===== config.mk =====
export PLATFORM = asap7
export DESIGN_NAME = mem_stage_pipe
export DESIGN_NICKNAME = d
export VERILOG_FILES = /design/src/rtl/mem_stage_pkg.sv /design/src/rtl/mem_lane_align.sv /design/src/rtl/mem_stage_pipe.sv
export SDC_FILE = /design/constraint.sdc
export NUM_CORES = 1
export LEC_CHECK = 0
export BUFFER_PORTS_ARGS = -buffer_cell BUFx2_ASAP7_75t_R
export CORE_AREA = 0.8 0.8 12.1 12.3
export CORNER = TC
export DETAILED_ROUTE_END_ITERATION = 10
export DIE_AREA = 0 0 12.9 13.1
export PLACE_DENSITY = 0.81
export SLEW_MARGIN = 20
export SYNTH_ARGS = -nofsm -noshare
export SYNTH_HDL_FRONTEND = slang
export SYNTH_HIERARCHICAL = 1
export SYNTH_MINIMUM_KEEP_SIZE = 0
export SYNTH_SLANG_ARGS = --single-unit

===== constraint.sdc =====
# times in ps, capacitances in fF
create_clock -name clk -period 610 [get_ports clk]
set_input_delay 30.5 -clock clk [delete_from_list [all_inputs] [get_ports clk]]
set_output_delay 30.5 -clock clk [all_outputs]
set_load 2 [all_outputs]

===== src/rtl/mem_stage_pkg.sv =====
// Shared types and constants for the memory stage: access sizes, FSM states,
// W-stage result-source encodings and the lane-count helper.
package mem_stage_pkg;

  typedef enum logic [1:0] {
    SIZE_BYTE = 2'b00,
    SIZE_HALF = 2'b01,
    SIZE_WORD = 2'b10
  } size_e;

  typedef enum logic [1:0] {
    IDLE   = 2'b00,
    REQ    = 2'b01,
    WAIT_R = 2'b10
  } state_e;

  localparam logic [1:0] RES_ALU = 2'b00;
  localparam logic [1:0] RES_MEM = 2'b01;
  localparam logic [1:0] RES_PC2 = 2'b10;

  function automatic int lane_count(input int data_w);
    return data_w / 8;
  endfunction

endpackage


===== src/rtl/mem_lane_align.sv =====
// Combinational lane steering: store replication and byte enables, plus
// load lane extraction with sign or zero extension.
module mem_lane_align
  import mem_stage_pkg::*;
#(
  parameter int DATA_W = 16
) (
  input  size_e                     size,
  input  logic [1:0]                offset,
  input  logic                      sign_ext,
  input  logic [DATA_W-1:0]         store_data,
  input  logic [DATA_W-1:0]         load_raw,
  output logic [DATA_W-1:0]         wdata,
  output logic [lane_count(DATA_W)-1:0] be,
  output logic [DATA_W-1:0]         load_data
);

  localparam int LANES = lane_count(DATA_W);

  int         byte_lane;
  int         half_lane;
  logic [7:0]  byte_val;
  logic [15:0] half_val;

  assign byte_lane = int'(offset) % LANES;
  assign half_lane = (int'(offset) >> 1) % (LANES / 2);

  always_comb begin
    // NOTE: every output gets a default before the case so no path leaves a
    // value unassigned, which would otherwise infer a latch.
    wdata     = store_data;
    be        = '0;
    load_data = load_raw;
    byte_val  = load_raw[8*byte_lane +: 8];
    half_val  = load_raw[16*half_lane +: 16];
    case (size)
      SIZE_BYTE: begin
        wdata         = {LANES{store_data[7:0]}};
        be[byte_lane] = 1'b1;
        load_data     = sign_ext ? DATA_W'($signed(byte_val)) : DATA_W'(byte_val);
      end
      SIZE_HALF: begin
        wdata                 = {(LANES/2){store_data[15:0]}};
        be[2*half_lane +: 2]  = 2'b11;
        load_data             = sign_ext ? DATA_W'($signed(half_val)) : DATA_W'(half_val);
      end
      default: begin
        be = '1;
      end
    endcase
  end

endmodule


===== src/rtl/mem_stage_pipe.sv =====
// Memory stage with handshaked data-memory port and MEM/WB register.
// Optional misaligned-access trap enabled by defining MEM_STAGE_MISALIGN_CHK_EN.
module mem_stage_pipe
  import mem_stage_pkg::*;
#(
  parameter int DATA_W = 16,
  parameter int ADDR_W = 16,
  parameter int REG_AW = 4
) (
  input  logic                          clk,
  input  logic                          rst,
  input  logic                          validM,
  input  logic                          regWriteM,
  input  logic                          memWriteM,
  input  logic                          memReadM,
  input  logic                          signedM,
  input  logic [1:0]                    sizeM,
  input  logic [1:0]                    resultSrcM,
  input  logic [ADDR_W-1:0]             aluResM,
  input  logic [DATA_W-1:0]             writeDataM,
  input  logic [DATA_W-1:0]             PCPlus2M,
  input  logic [REG_AW-1:0]             RdM,
  output logic                          stallM,
  output logic                          mem_req,
  output logic                          mem_we,
  output logic [ADDR_W-1:0]             mem_addr,
  output logic [DATA_W-1:0]             mem_wdata,
  output logic [lane_count(DATA_W)-1:0] mem_be,
  input  logic                          mem_gnt,
  input  logic                          mem_rvalid,
  input  logic [DATA_W-1:0]             mem_rdata,
  output logic                          validW,
  output logic                          regWriteW,
  output logic                          misalignW,
  output logic [1:0]                    resultSrcW,
  output logic [REG_AW-1:0]             RdW,
  output logic [DATA_W-1:0]             aluResW,
  output logic [DATA_W-1:0]             readDataW,
  output logic [DATA_W-1:0]             writeDataW,
  output logic [DATA_W-1:0]             PCPlus2W
);

  size_e       size;
  state_e      state, state_next;
  logic        mem_op, is_store, misalign, complete, req_raw;
  logic [1:0]  offset;
  logic [DATA_W-1:0] load_data;

  assign size     = size_e'(sizeM);
  assign mem_op   = validM & (memReadM | memWriteM);
  assign is_store = memWriteM;

`ifdef MEM_STAGE_MISALIGN_CHK_EN
  assign misalign = mem_op & (((size == SIZE_HALF) & aluResM[0]) |
                              ((size == SIZE_WORD) & (|aluResM[1:0])));
`else
  assign misalign = 1'b0;
`endif

  // Offset bits below the access size never steer lanes; this is what makes
  // an unchecked misaligned access behave as the aligned one.
  always_comb begin
    offset = aluResM[1:0];
    case (size)
      SIZE_HALF: offset[0] = 1'b0;
      SIZE_WORD: offset    = 2'b00;
      default:   ;
    endcase
  end

  mem_lane_align #(.DATA_W(DATA_W)) u_align (
    .size       (size),
    .offset     (offset),
    .sign_ext   (signedM),
    .store_data (writeDataM),
    .load_raw   (mem_rdata),
    .wdata      (mem_wdata),
    .be         (mem_be),
    .load_data  (load_data)
  );

  // NOTE: sequential state uses non-blocking assignments so every register
  // samples pre-edge values regardless of block ordering.
  always_ff @(posedge clk or negedge rst) begin
    if (!rst) state <= IDLE;
    else      state <= state_next;
  end

  always_comb begin
    state_next = state;
    case (state)
      IDLE, REQ: begin
        if (req_raw) state_next = mem_gnt ? (is_store ? IDLE : WAIT_R) : REQ;
      end
      WAIT_R:  if (mem_rvalid) state_next = IDLE;
      default: state_next = IDLE;
    endcase
  end

  always_comb begin
    req_raw  = 1'b0;
    complete = 1'b0;
    case (state)
      IDLE: begin
        req_raw  = mem_op & ~misalign;
        complete = validM & (~mem_op | misalign | (is_store & mem_gnt));
      end
      REQ: begin
        req_raw  = 1'b1;
        complete = is_store & mem_gnt;
      end
      WAIT_R:  complete = mem_rvalid;
      default: ;
    endcase
  end

  assign mem_req  = req_raw & rst;
  assign stallM   = rst & mem_op & ~complete;
  assign mem_we   = memWriteM;
  assign mem_addr = aluResM;

  always_ff @(posedge clk or negedge rst) begin
    if (!rst) begin
      validW     <= 1'b0;
      regWriteW  <= 1'b0;
      misalignW  <= 1'b0;
      resultSrcW <= '0;
      RdW        <= '0;
      aluResW    <= '0;
      readDataW  <= '0;
      writeDataW <= '0;
      PCPlus2W   <= '0;
    end else if (complete) begin
      validW     <= 1'b1;
      regWriteW  <= regWriteM & ~misalign;
      misalignW  <= misalign;
      resultSrcW <= resultSrcM;
      RdW        <= RdM;
      aluResW    <= DATA_W'(aluResM);
      readDataW  <= (mem_op & ~is_store & ~misalign) ? load_data : '0;
      writeDataW <= writeDataM;
      PCPlus2W   <= PCPlus2M;
    end else begin
      validW    <= 1'b0;
      regWriteW <= 1'b0;
    end
  end

endmodule

---- Yosys cells after proc, flatten, opt, wreduce, memory -nomap -nowiden ----
Index checks and enable logic that the tools add are counted.
Widths: inputs -> output; s select.
word-level totals
  bits in latches ......................... 0
  output and inout bits ................... 110
  logic and storage cells ................. 53
  bits in read-only memories .............. 0
  bits of input ports ..................... 81
  memory bits (writable) .................. 0
  register bits after elaboration ......... 74
  memories kept ........................... 0
cells by class
  multipliers ............................. 0
  div/mod/pow operators ................... 0
  reduce and logical (&&, ||, !) cells .... 6
  muxes and demuxes ....................... 17
  order comparisons ....................... 2
  bitwise logic cells ..................... 12
  add/sub/neg operators ................... 0
  eq/ne operators ......................... 6
  shifts and indexed selects .............. 1
operators by type and width
  kind                number
  $mux 16             4
  $shiftx 16x5->8     1
  $mux 2              5
  $and 1x1->1         7
  $eq 2x1->1 const B  2
  $eq 2x2->1 const B  2
  $logic_not 2->1     2
  $mux 1              4
  $ne 2x2->1 const B  2
  $pmux 2 s2          1
  $reduce_or 2->1     2
  $not 1->1           3
  $pmux 1 s3          1
  $lt 1x2->1 const B  1
  $or 1x1->1          2
  $pmux 1 s2          1
  $reduce_and 2->1    1
  $demux 1 s1         1
  $ge 1x1->1 const B  1
  $logic_and 1x1->1   1

---- Depth between registers and ports, before layout ----
Gate-level depths: netlist of the first run.
  depth in word-level cells ............... 8
  gate-level depth with buffers ........... 7
  depth with buffers taken out ............ 7

---- Cells and area by module ----
The synthesis of the first run kept the hierarchy.
by module, submodules not included
  module          area an instance (µm²)  times used  sequential area each (µm²)  cells an instance
  mem_stage_pipe  56.643                  1           28.052                      432
  mem_lane_align  5.788                   1           0.000                       59

---- Least setup slack after synthesis of the first run ----
OpenSTA, ideal clock, no wires.
  path type ............................... register to register
  start ................................... reg state[1]
  end ..................................... reg readDataW[10]
  data required time ...................... 584.7 ps
  library setup time ...................... 25.3 ps
  stages on the path, launching flop included .. 7
  slack ................................... 366.4 ps
  data arrival time ....................... 218.3 ps
  buffers on the path ..................... 2
  clock period less this slack ............ 243.6 ps
  path through ............................ DFFASRHQNx1 > INVx1 > AND3x1 > BUFx2 > NOR3x2 > BUFx4f > OAI21x1
between the ends
  cells in the longest elaborated chain, start to end .. 2
  elaborated cells between the ends (all ways) .. 4
  classes of those cells .................. eq/ne: 2; mux: 1; reduce/logical: 1
RTL lines
  element                                   RTL line               text
  start, declared                           mem_stage_pipe.sv:44   state_e state, state_next;
  start signal, assigned                    mem_stage_pipe.sv:86   else state <= state_next;
  $eq 2x2->1, or another cell as far along  mem_stage_pipe.sv:103  case (state)
  $pmux 1 s3 (*)                            mem_stage_pipe.sv:103
  end signal, assigned                      mem_stage_pipe.sv:140  readDataW <= (mem_op & ~is_store & ~misalign) ? load_data : '0;
  end, declared                             mem_stage_pipe.sv:38   output logic [DATA_W-1:0] readDataW,
Every way passes the cells marked *; elsewhere a longest branch is shown, timed or not.
A chain may end at the register's enable or synchronous reset.

---- Worst setup path in the final report of the first run ----
  start ................................... reg state[1]
  end ..................................... out stallM
between the ends
  cells in the longest elaborated chain, start to end .. 4
  elaborated cells between the ends (all ways) .. 6
  classes of those cells .................. eq/ne: 2; mux: 1; bitwise: 2; reduce/logical: 1
RTL lines
  element                                   RTL line               text
  $eq 2x2->1, or another cell as far along  mem_stage_pipe.sv:103
  $pmux 1 s3 (*)                            mem_stage_pipe.sv:103
  $not 1->1 (*)                             mem_stage_pipe.sv:118  assign stallM = rst & mem_op & ~complete;
  $and 1x1->1 (*)                           mem_stage_pipe.sv:118
  end, declared                             mem_stage_pipe.sv:23   output logic stallM,
Marked as above.

==> impl_metrics.env, run 1 <==
export IMPL_cellPowerDensity_nw_per_um2=5920
export IMPL_root_buffer="BUFx4"
export IMPL_cts_resized=0
export IMPL_timing_rr_end="readDataW[11]"
export IMPL_syn_area_um2=62.3
export IMPL_vias=5331
export IMPL_rsz0062_at_grt="no"
export IMPL_viasPerCell=6.15
export IMPL_cts_hold_buf=58
export IMPL_cts_buffer_depth=2
export IMPL_avgSynthCellArea_um2=0.127
export IMPL_hold_path_class="in -> reg"
export IMPL_fmax_mhz=2570
export IMPL_io_buffers=189
export IMPL_cts_inserted_buffers=9
export IMPL_route_detailed_drc=0
export IMPL_postCtsSetupRepairBufs=0
export IMPL_crit_type="reg -> out"
export IMPL_ir_drop_mv=4.66
export IMPL_hold_end="PCPlus2W[2]"
export IMPL_synth_warning_count=33
export IMPL_syn_inst=489
export IMPL_finalHoldWorstSlack_ps=1.53
export IMPL_slew_violations=0
export IMPL_min_period_ps=389
export IMPL_hp_start="PCPlus2M[2]"
export IMPL_num_antenna_cells=0
export IMPL_grt_ovfl_total=0
export IMPL_finalCoreUtilization_pct=66.0
export IMPL_grt_max_degree=71
export IMPL_die_x_um=12.9
export IMPL_nNetsFinal=859
export IMPL_hold_path_depth=4
export IMPL_h_tree_depth=3
export IMPL_fin_crit_sh_pct=63.7
export IMPL_worstSkewPairLatency_ps=62
export IMPL_cts_sinks=74
export IMPL_area_growth_pct=35.7
export IMPL_tightest_slew_ps=238
export IMPL_tns_ps=0
export IMPL_hold_violations=0
export IMPL_placed_cells_incl_taps=778
export IMPL_wirelength_mm=1.49
export IMPL_cp_end_kind="output port"
export IMPL_grt_pass1_vias=5366
export IMPL_status="finished, final reports clean"
export IMPL_ff2ff_path_depth=5
export IMPL_required_ps=580
export IMPL_p_leak_nw=57.6
export IMPL_core_rowCount=42
export IMPL_ios=191
export IMPL_crit_fanout=43
export IMPL_start_util_pct=48.7
export IMPL_grtUsageTotal_pct=10.8
export IMPL_drt_iter0_drc=96
export IMPL_cap_viol_max_count=0
export IMPL_clkSlewWorstSetupHoldPaths_ps=23
export IMPL_die_area_um2=169
export IMPL_r2r_start="state[1]"
export IMPL_grt_pass1_wl_mm=2.35
export IMPL_clock_skew_ps=4.03
export IMPL_start_kind="flip-flop"
export IMPL_core_area_um2=128
export IMPL_cp_arrival_ps=358
export IMPL_fp_dieH_um=13.1
export IMPL_place_ws_ps=269
export IMPL_fin_cells=867
export IMPL_place_congestion=0.559
export IMPL_wl_per_cell_um=1.72
export IMPL_hpwlAfterDp_mm=1.01
export IMPL_drtPass1Iterations=4
export IMPL_setup_ws_ps=221
export IMPL_slew_headroom_pct=25.8
export IMPL_setup_viol=0
export IMPL_drive_gt1_share_pct=41.9
export IMPL_ant_nets=0
export IMPL_r2r_setup_slack_ps=262
export IMPL_tritoncts="built"
[cells in the final DEF (no fill, tap or decap)]
master	instances
AO33x2	1
NOR2x2	1
AO21x1	7
BUFx6f	1
NOR2x1	1
BUFx4	9
NOR3x2	1
OR4x1	70
OR2x2	1
NAND2x2	1
DFFASRHQNx1	74
NAND2x1	16
AO21x2	10
OAI21x1	68
OA21x2	5
OR3x1	1
INVx2	1
AO22x2	8
XNOR2x2	1
BUFx3	4
AND2x2	15
TIEHIx1	74
AND3x1	13
INVx1	130
BUFx10	2
BUFx8	3
TIELOx1	1
BUFx2	264
[routing by layer]
metal,vias to the layer above,wire length (um),share of wire (%),track usage [%]
M1,2042,-,-,-
M2,2737,477,32,21.0
M3,441,732,49,23.1
M4,109,193,13,4.43
M5,2,87,5.8,4.17
M6,0,0,0,0
M7,-,0,0,0
[area by class of cell]
cell class | instances | area [um^2]
tie cells | 75 | 3.28
fillers | 691 | 43.5
repair buffers | 267 | 19.6
well taps | 84 | 2.45
clock buffers | 16 | 2.00
flip-flops and latches | 74 | 28.1
multi-input cells | 220 | 23.4
inverters | 131 | 5.74
[how the worst max path moves through the flow]
stage | from | to | slack [ps]
5_1_grt | state[0] | stallM | 207
3_5_place_dp | state[1] | readDataW[10] | 269
3_3_place_gp | state[1] | readDataW[11] | 275
2_1_floorplan | state[1] | readDataW[10] | 366
6_report | state[1] | stallM | 221
4_1_cts | state[1] | stallM | 216
[critical path, cell delays in order (launching register included)]
cell	delay (ps)
DFFASRHQNx1	73
INVx1	19
AND3x1	38
NOR3x2	90
AND3x1	47
BUFx2	23
[state kept, by name (all words and copies together) (netlist names)]
| signal | flops |
|---|---|
| PCPlus2W | 16 |
| RdW | 4 |
| resultSrcW | 2 |
| readDataW | 16 |
| regWriteW | 1 |
| aluResW | 16 |
| state | 2 |
| writeDataW | 16 |
| validW | 1 |
[power by group]
| group | internal [mW] | switching (mW) |
|---|---|---|
| Combinational | 0.0949 | 0.110 |
| Clock | 0.0596 | 0.0465 |
| Sequential | 0.168 | 0.0210 |
| Total | 0.322 | 0.178 |
[through the flow]
| step | instance area (um^2) | power [mW] |
|---|---|---|
| after floorplan | 65.5 | 0.326 |
| after global placement | 77.2 | 0.386 |
| after detailed placement | 77.2 | 0.390 |
| after CTS | 83.4 | 0.500 |
| after global routing | 84.5 | 0.519 |
| final | 84.5 | 0.500 |
(Power assumes the default switching activity.)
==> run 2: changes to the inputs <==
--- a/config.mk
+++ b/config.mk
@@ -6,11 +6,11 @@
 export NUM_CORES = 1
 export LEC_CHECK = 0
 export BUFFER_PORTS_ARGS = -buffer_cell BUFx2_ASAP7_75t_R
-export CORE_AREA = 0.8 0.8 12.1 12.3
+export CORE_AREA = 0.8 0.8 12.6 12.8
 export CORNER = TC
 export DETAILED_ROUTE_END_ITERATION = 10
-export DIE_AREA = 0 0 12.9 13.1
-export PLACE_DENSITY = 0.81
+export DIE_AREA = 0 0 13.4 13.6
+export PLACE_DENSITY = 0.78
 export SLEW_MARGIN = 20
 export SYNTH_ARGS = -nofsm -noshare
 export SYNTH_HDL_FRONTEND = slang
==> constraint.sdc (replaced) <==
# times in ps, capacitances in fF
create_clock -name clk -period 325 [get_ports clk]
set_input_delay 16.25 -clock clk [delete_from_list [all_inputs] [get_ports clk]]
set_output_delay 16.25 -clock clk [all_outputs]
set_load 2 [all_outputs]
==> impl_metrics.env, run 2 (synthesis gave the netlist of run 1 again) <==
export IMPL_grt_max_degree=75
export IMPL_drive_gt1_share_pct=46.3
export IMPL_clock_skew_ps=3.19
export IMPL_hold_violations=0
export IMPL_h_tree_depth=3
export IMPL_slew_violations=0
export IMPL_hold_path_depth=5
export IMPL_layout_common_cells="BUFx2 (321), INVx1 (130), DFFASRHQNx1 (74), TIEHIx1 (74), OR4x1 (70)"
export IMPL_grt_pass1_wl_mm=2.60
export IMPL_seqPwrFrac_pct=37.7
export IMPL_crit_fanout=31
export IMPL_cp_arrival_ps=301
export IMPL_combPwrFrac_pct=42.7
export IMPL_status="finished, final reports clean"
export IMPL_vias=5628
export IMPL_final_common_cell="BUFx2"
export IMPL_fin_crit_sh_pct=97.5
export IMPL_grtUsageTotal_pct=11.1
export IMPL_num_antenna_cells=0
export IMPL_hpwlAfterDp_mm=1.06
export IMPL_rsz0062_at_grt="no"
export IMPL_ff2ff_path_depth=5
export IMPL_required_ps=309
export IMPL_start_kind="flip-flop"
export IMPL_swShare_pct=36.1
export IMPL_postCtsSetupRepairBufs=0
export IMPL_ios=191
export IMPL_worstSkewPairLatency_ps=61
export IMPL_grt_busiest_layer="M3"
export IMPL_grt_ovfl_total=0
export IMPL_grt_pass1_vias=5695
export IMPL_r2r_setup_slack_ps=54
export IMPL_drt_iter0_drc=146
export IMPL_cts_buffer_depth=2
export IMPL_area_growth_pct=43.4
export IMPL_slowest_stage="DFFASRHQNx1"
export IMPL_place_congestion=0.548
export IMPL_min_period_ps=317
export IMPL_ir_drop_mv=2.69
export IMPL_cts_inserted_buffers=9
export IMPL_tns_ps=0
export IMPL_tritoncts="built"
export IMPL_clockPowerShare_pct=19.6
export IMPL_finalHoldWorstSlack_ps=4.57
export IMPL_hp_start="PCPlus2M[11]"
export IMPL_drtPass1Iterations=4
export IMPL_hold_path_class="in -> reg"
export IMPL_cp_end_kind="output port"
export IMPL_path_cells="INVx1 > AND3x2 > NOR3x2 > BUFx12f > AND3x1 > BUFx2"
export IMPL_crit_type="reg -> out"
export IMPL_switchingPower_mw=0.341
export IMPL_die_area_um2=182
export IMPL_grt_util_m3_pct=23.6
export IMPL_nNetsFinal=922
export IMPL_cap_viol_max_count=0
export IMPL_fmax_mhz=3160
export IMPL_ant_nets=0
export IMPL_use_m4_pct=3.86
export IMPL_core_rowCount=44
export IMPL_fp_dieH_um=13.6
export IMPL_setup_viol=0
export IMPL_placed_cell_area_um2=77.8
export IMPL_tightest_slew_ps=175
export IMPL_clkSlewWorstSetupHoldPaths_ps=21
export IMPL_route_detailed_drc=0
export IMPL_wl_per_cell_um=1.71
export IMPL_final_area_um2=89.3
export IMPL_viasPerCell=6.04
export IMPL_intPower_mw=0.602
export IMPL_cts_sinks=74
export IMPL_timing_rr_end="aluResW[5]"
export IMPL_slew_headroom_pct=45.3
export IMPL_start_util_pct=44.5
export IMPL_r2r_start="state[0]"
export IMPL_root_buffer="BUFx4"
export IMPL_cellPowerDensity_nw_per_um2=10600
export IMPL_core_area_um2=140
export IMPL_worst_path_largest_cell_delay_ps=71
export IMPL_hold_end="PCPlus2W[11]"
export IMPL_p_leak_nw=62.8
export IMPL_wirelength_mm=1.60
export IMPL_io_buffers=189
export IMPL_grtUsagem2_pct=22.5
export IMPL_p_total_mw=0.943
export IMPL_die_x_um=13.4
## run 2: layout make-up
cell class | count | area (um^2)
clock buffers | 13 | 1.68
fillers | 672 | 50.5
multi-input cells | 220 | 23.4
repair buffers | 330 | 24.5
tie cells | 75 | 3.28
clock inverters | 1 | 0.0729
flip-flops and latches | 74 | 28.1
well taps | 88 | 2.57
inverters | 131 | 5.74
## run 2: how the worst max path moves through the flow
stage	start	to	slack, ps	cells past startpoint
4_1_cts	state[0]	stallM	2	6
5_1_grt	state[1]	stallM	3	6
3_3_place_gp	state[1]	aluResW[4]	69	5
3_5_place_dp	state[1]	PCPlus2W[1]	65	5
6_report	state[1]	stallM	8	6
2_1_floorplan	state[1]	readDataW[10]	81	6
## run 2: per-layer routing
metal | wire length [um] | vias up
M1 | - | 2166
M2 | 497 | 2882
M3 | 808 | 464
M4 | 206 | 116
M5 | 86 | 0
M6 | 0 | 0
M7 | 0 | -
## run 2: critical path, delay by kind of cell, from the launching register on
kind          cells  cell delay (ps)
buf+inv           3               70
flops             1               71
simple gates      3               88
## run 2: through the flow
step / util, % / setup WS, ps / instances
after detailed placement: 55.7 / 65.0 / 786
after floorplan: - / 81.4 / 562
final: 63.9 / 8.21 / 932
after CTS: 63.8 / 1.70 / 931
after global routing: 63.9 / 3.13 / 932
after global placement: 55.7 / 69.2 / 786
## run 2: power by group through the flow
stage | sequential (mW) | combinational [mW] | clock [mW]
finish | 0.356 | 0.403 | 0.184
floorplan | 0.355 | 0.257 | 0
detailed placement | 0.362 | 0.373 | 0
global route | 0.360 | 0.424 | 0.196
global placement | 0.360 | 0.368 | 0
CTS | 0.355 | 0.400 | 0.187
## run 2: timing repair
action,in CTS,in global routing
endpoints found under the setup margin,1,1
hold buffers,131,1
gates cloned,0,0
endpoints found under the hold margin,147,2
resized for setup,2,2
==> run 3: changes to the inputs <==
==> constraint.sdc (replaced) <==
# times in ps, capacitances in fF
create_clock -name clk -period 280 [get_ports clk]
set_input_delay 14 -clock clk [delete_from_list [all_inputs] [get_ports clk]]
set_output_delay 14 -clock clk [all_outputs]
set_load 2 [all_outputs]
==> impl_metrics.env, run 3 (synthesis gave the netlist of run 1 again) <==
export IMPL_setup_viol=0
export IMPL_switchingPower_mw=0.406
export IMPL_cp_end_kind="output port"
export IMPL_p_leak_nw=65.4
export IMPL_timing_rr_end="readDataW[14]"
export IMPL_grt_max_degree=71
export IMPL_wirelength_mm=1.65
export IMPL_finalCoreUtilization_pct=66.0
export IMPL_ant_nets=0
export IMPL_crit_family="simple AND/OR/NAND/NOR gates"
export IMPL_crit_fanout=4
export IMPL_ir_drop_mv=3.17
export IMPL_tns_ps=0
export IMPL_core_rowCount=44
export IMPL_drt_iter0_drc=156
export IMPL_drive_gt1_share_pct=48.9
export IMPL_placed_cell_area_um2=78.0
export IMPL_io_buffers=189
export IMPL_ios=191
export IMPL_final_area_um2=92.2
export IMPL_slew_violations=0
export IMPL_hold_path_depth=5
export IMPL_status="finished, final reports clean"
export IMPL_r2r_start="state[0]"
export IMPL_root_buffer="BUFx4"
export IMPL_start_kind="flip-flop"
export IMPL_clkSlewWorstSetupHoldPaths_ps=24
export IMPL_grt_ovfl_total=0
export IMPL_worstSkewPairLatency_ps=62
export IMPL_core_area_um2=140
export IMPL_ff2ff_path_depth=5
export IMPL_viasPerCell=6.07
export IMPL_tritoncts="built"
export IMPL_layout_common_cells="BUFx2 (359), INVx1 (130), DFFASRHQNx1 (74), TIEHIx1 (74), OR4x1 (70)"
export IMPL_finalHoldWorstSlack_ps=3.40
export IMPL_combPwrFrac_pct=43.2
export IMPL_place_congestion=0.552
export IMPL_ff_latch_area_um2=28.1
export IMPL_slew_headroom_pct=63.5
export IMPL_worstPathBufferInverterCount=2
export IMPL_fin_cells=974
export IMPL_cts_inserted_buffers=9
export IMPL_routed_wl_m4_um=203
export IMPL_placed_cells_incl_taps=788
export IMPL_setup_ws_ps=13.1
export IMPL_clock_skew_ps=3.37
export IMPL_intPower_mw=0.700
export IMPL_cts_buffer_depth=2
export IMPL_wl_per_cell_um=1.69
export IMPL_final_common_cell="BUFx2"
export IMPL_hold_path_class="in -> reg"
export IMPL_hp_start="writeDataM[6]"
export IMPL_die_x_um=13.4
export IMPL_worst_path_largest_cell_delay_ps=71
export IMPL_path_cells="INVx1 > AND3x2 > NOR3x2 > AND3x1 > BUFx2"
export IMPL_place_ws_ps=22.9
export IMPL_vias=5911
export IMPL_cts_sinks=74
export IMPL_clockPowerShare_pct=19.6
export IMPL_p_total_mw=1.11
export IMPL_swShare_pct=36.7
export IMPL_wl_m2_um=515
export IMPL_crit_type="reg -> out"
export IMPL_nFillCells=655
export IMPL_area_growth_pct=48.1
export IMPL_slowest_stage="DFFASRHQNx1"
export IMPL_grt_pass1_wl_mm=2.62
export IMPL_r2r_setup_slack_ps=18
export IMPL_route_m3_wl_um=846
export IMPL_hold_violations=0
export IMPL_num_antenna_cells=0
export IMPL_min_period_ps=267
export IMPL_hold_end="writeDataW[6]"
export IMPL_fin_crit_sh_pct=95.3
export IMPL_fmax_mhz=3750
export IMPL_h_tree_depth=3
export IMPL_route_detailed_drc=0
export IMPL_cellPowerDensity_nw_per_um2=12000
export IMPL_grtUsageTotal_pct=11.2
export IMPL_rsz0062_at_grt="no"
export IMPL_drtPass1Iterations=4
export IMPL_grt_pass1_vias=5785
export IMPL_seqPwrFrac_pct=37.3
export IMPL_cp_startpoint="state[0]"
export IMPL_start_util_pct=44.5
export IMPL_tightest_slew_ps=117
export IMPL_die_area_um2=182
export IMPL_cp_arrival_ps=253
export IMPL_multiInputGateArea_um2=23.4
export IMPL_hpwlAfterDp_mm=1.05
export IMPL_cap_viol_max_count=0
export IMPL_required_ps=266
export IMPL_fp_dieH_um=13.6
export IMPL_nNetsFinal=962
[run 3: changes by cell type in the layout (fill, tap and decap cells not counted)]
cell / change
BUFx3: +3
BUFx8: -1
BUFx6f: +1
BUFx12f: -1
BUFx2: +38
INVx4: +1
INVx3: +1
[run 3: area by class of cell]
type                       instances  share of cell area (%)
sequential                        74                    30.4
timing repair buffer             370                    29.7
multi-input combinational        220                    25.4
inverter                         131                    6.23
tie                               75                    3.56
tap                               88                    2.78
clock buffer                      13                    1.71
clock inverter                     3                   0.253
[run 3: repair_timing]
item | in CTS | in global routing
setup endpoints to repair | 1 | 1
setup buffers | 1 | 0
resized for setup | 1 | 1
pin swaps | 1 | 0
endpoints found under the hold margin | 90 | 11
hold buffers | 158 | 11
[run 3: power by group through the flow]
stage	clock network, mW	logic [mW]	registers (mW)
3_5_place_dp	0	0.433	0.420
4_1_cts	0.219	0.471	0.411
5_1_grt	0.229	0.500	0.417
3_3_place_gp	0	0.428	0.417
6_report	0.217	0.478	0.412
2_1_floorplan	0	0.299	0.412
[run 3: worst max path at each step]
stage                          endpoint  depth (start not counted)  slack (ps)
after floorplan           readDataW[10]                          6          36
after global placement    writeDataW[5]                          5          29
after detailed placement  writeDataW[4]                          5          23
after CTS                        stallM                          5           5
after global routing             stallM                          5           2
final                            stallM                          5          13
[run 3: metal layers]
layer / vias up / GRT usage, % / part of all wire [%]
M1: 2248 / - / -
M3: 465 / 23.7 / 51
M4: 111 / 3.80 / 12
M7: - / 0 / 0
M6: 0 / 0 / 0
M5: 0 / 4.06 / 5.1
M2: 3087 / 22.9 / 31
[run 3: worst register-to-register path, stage delays in order (launching register included)]
cell and delay, ps:
DFFASRHQNx1 69, INVx1 17, AND3x2 27, BUFx6f 40, OR4x1 80, OAI21x1 10
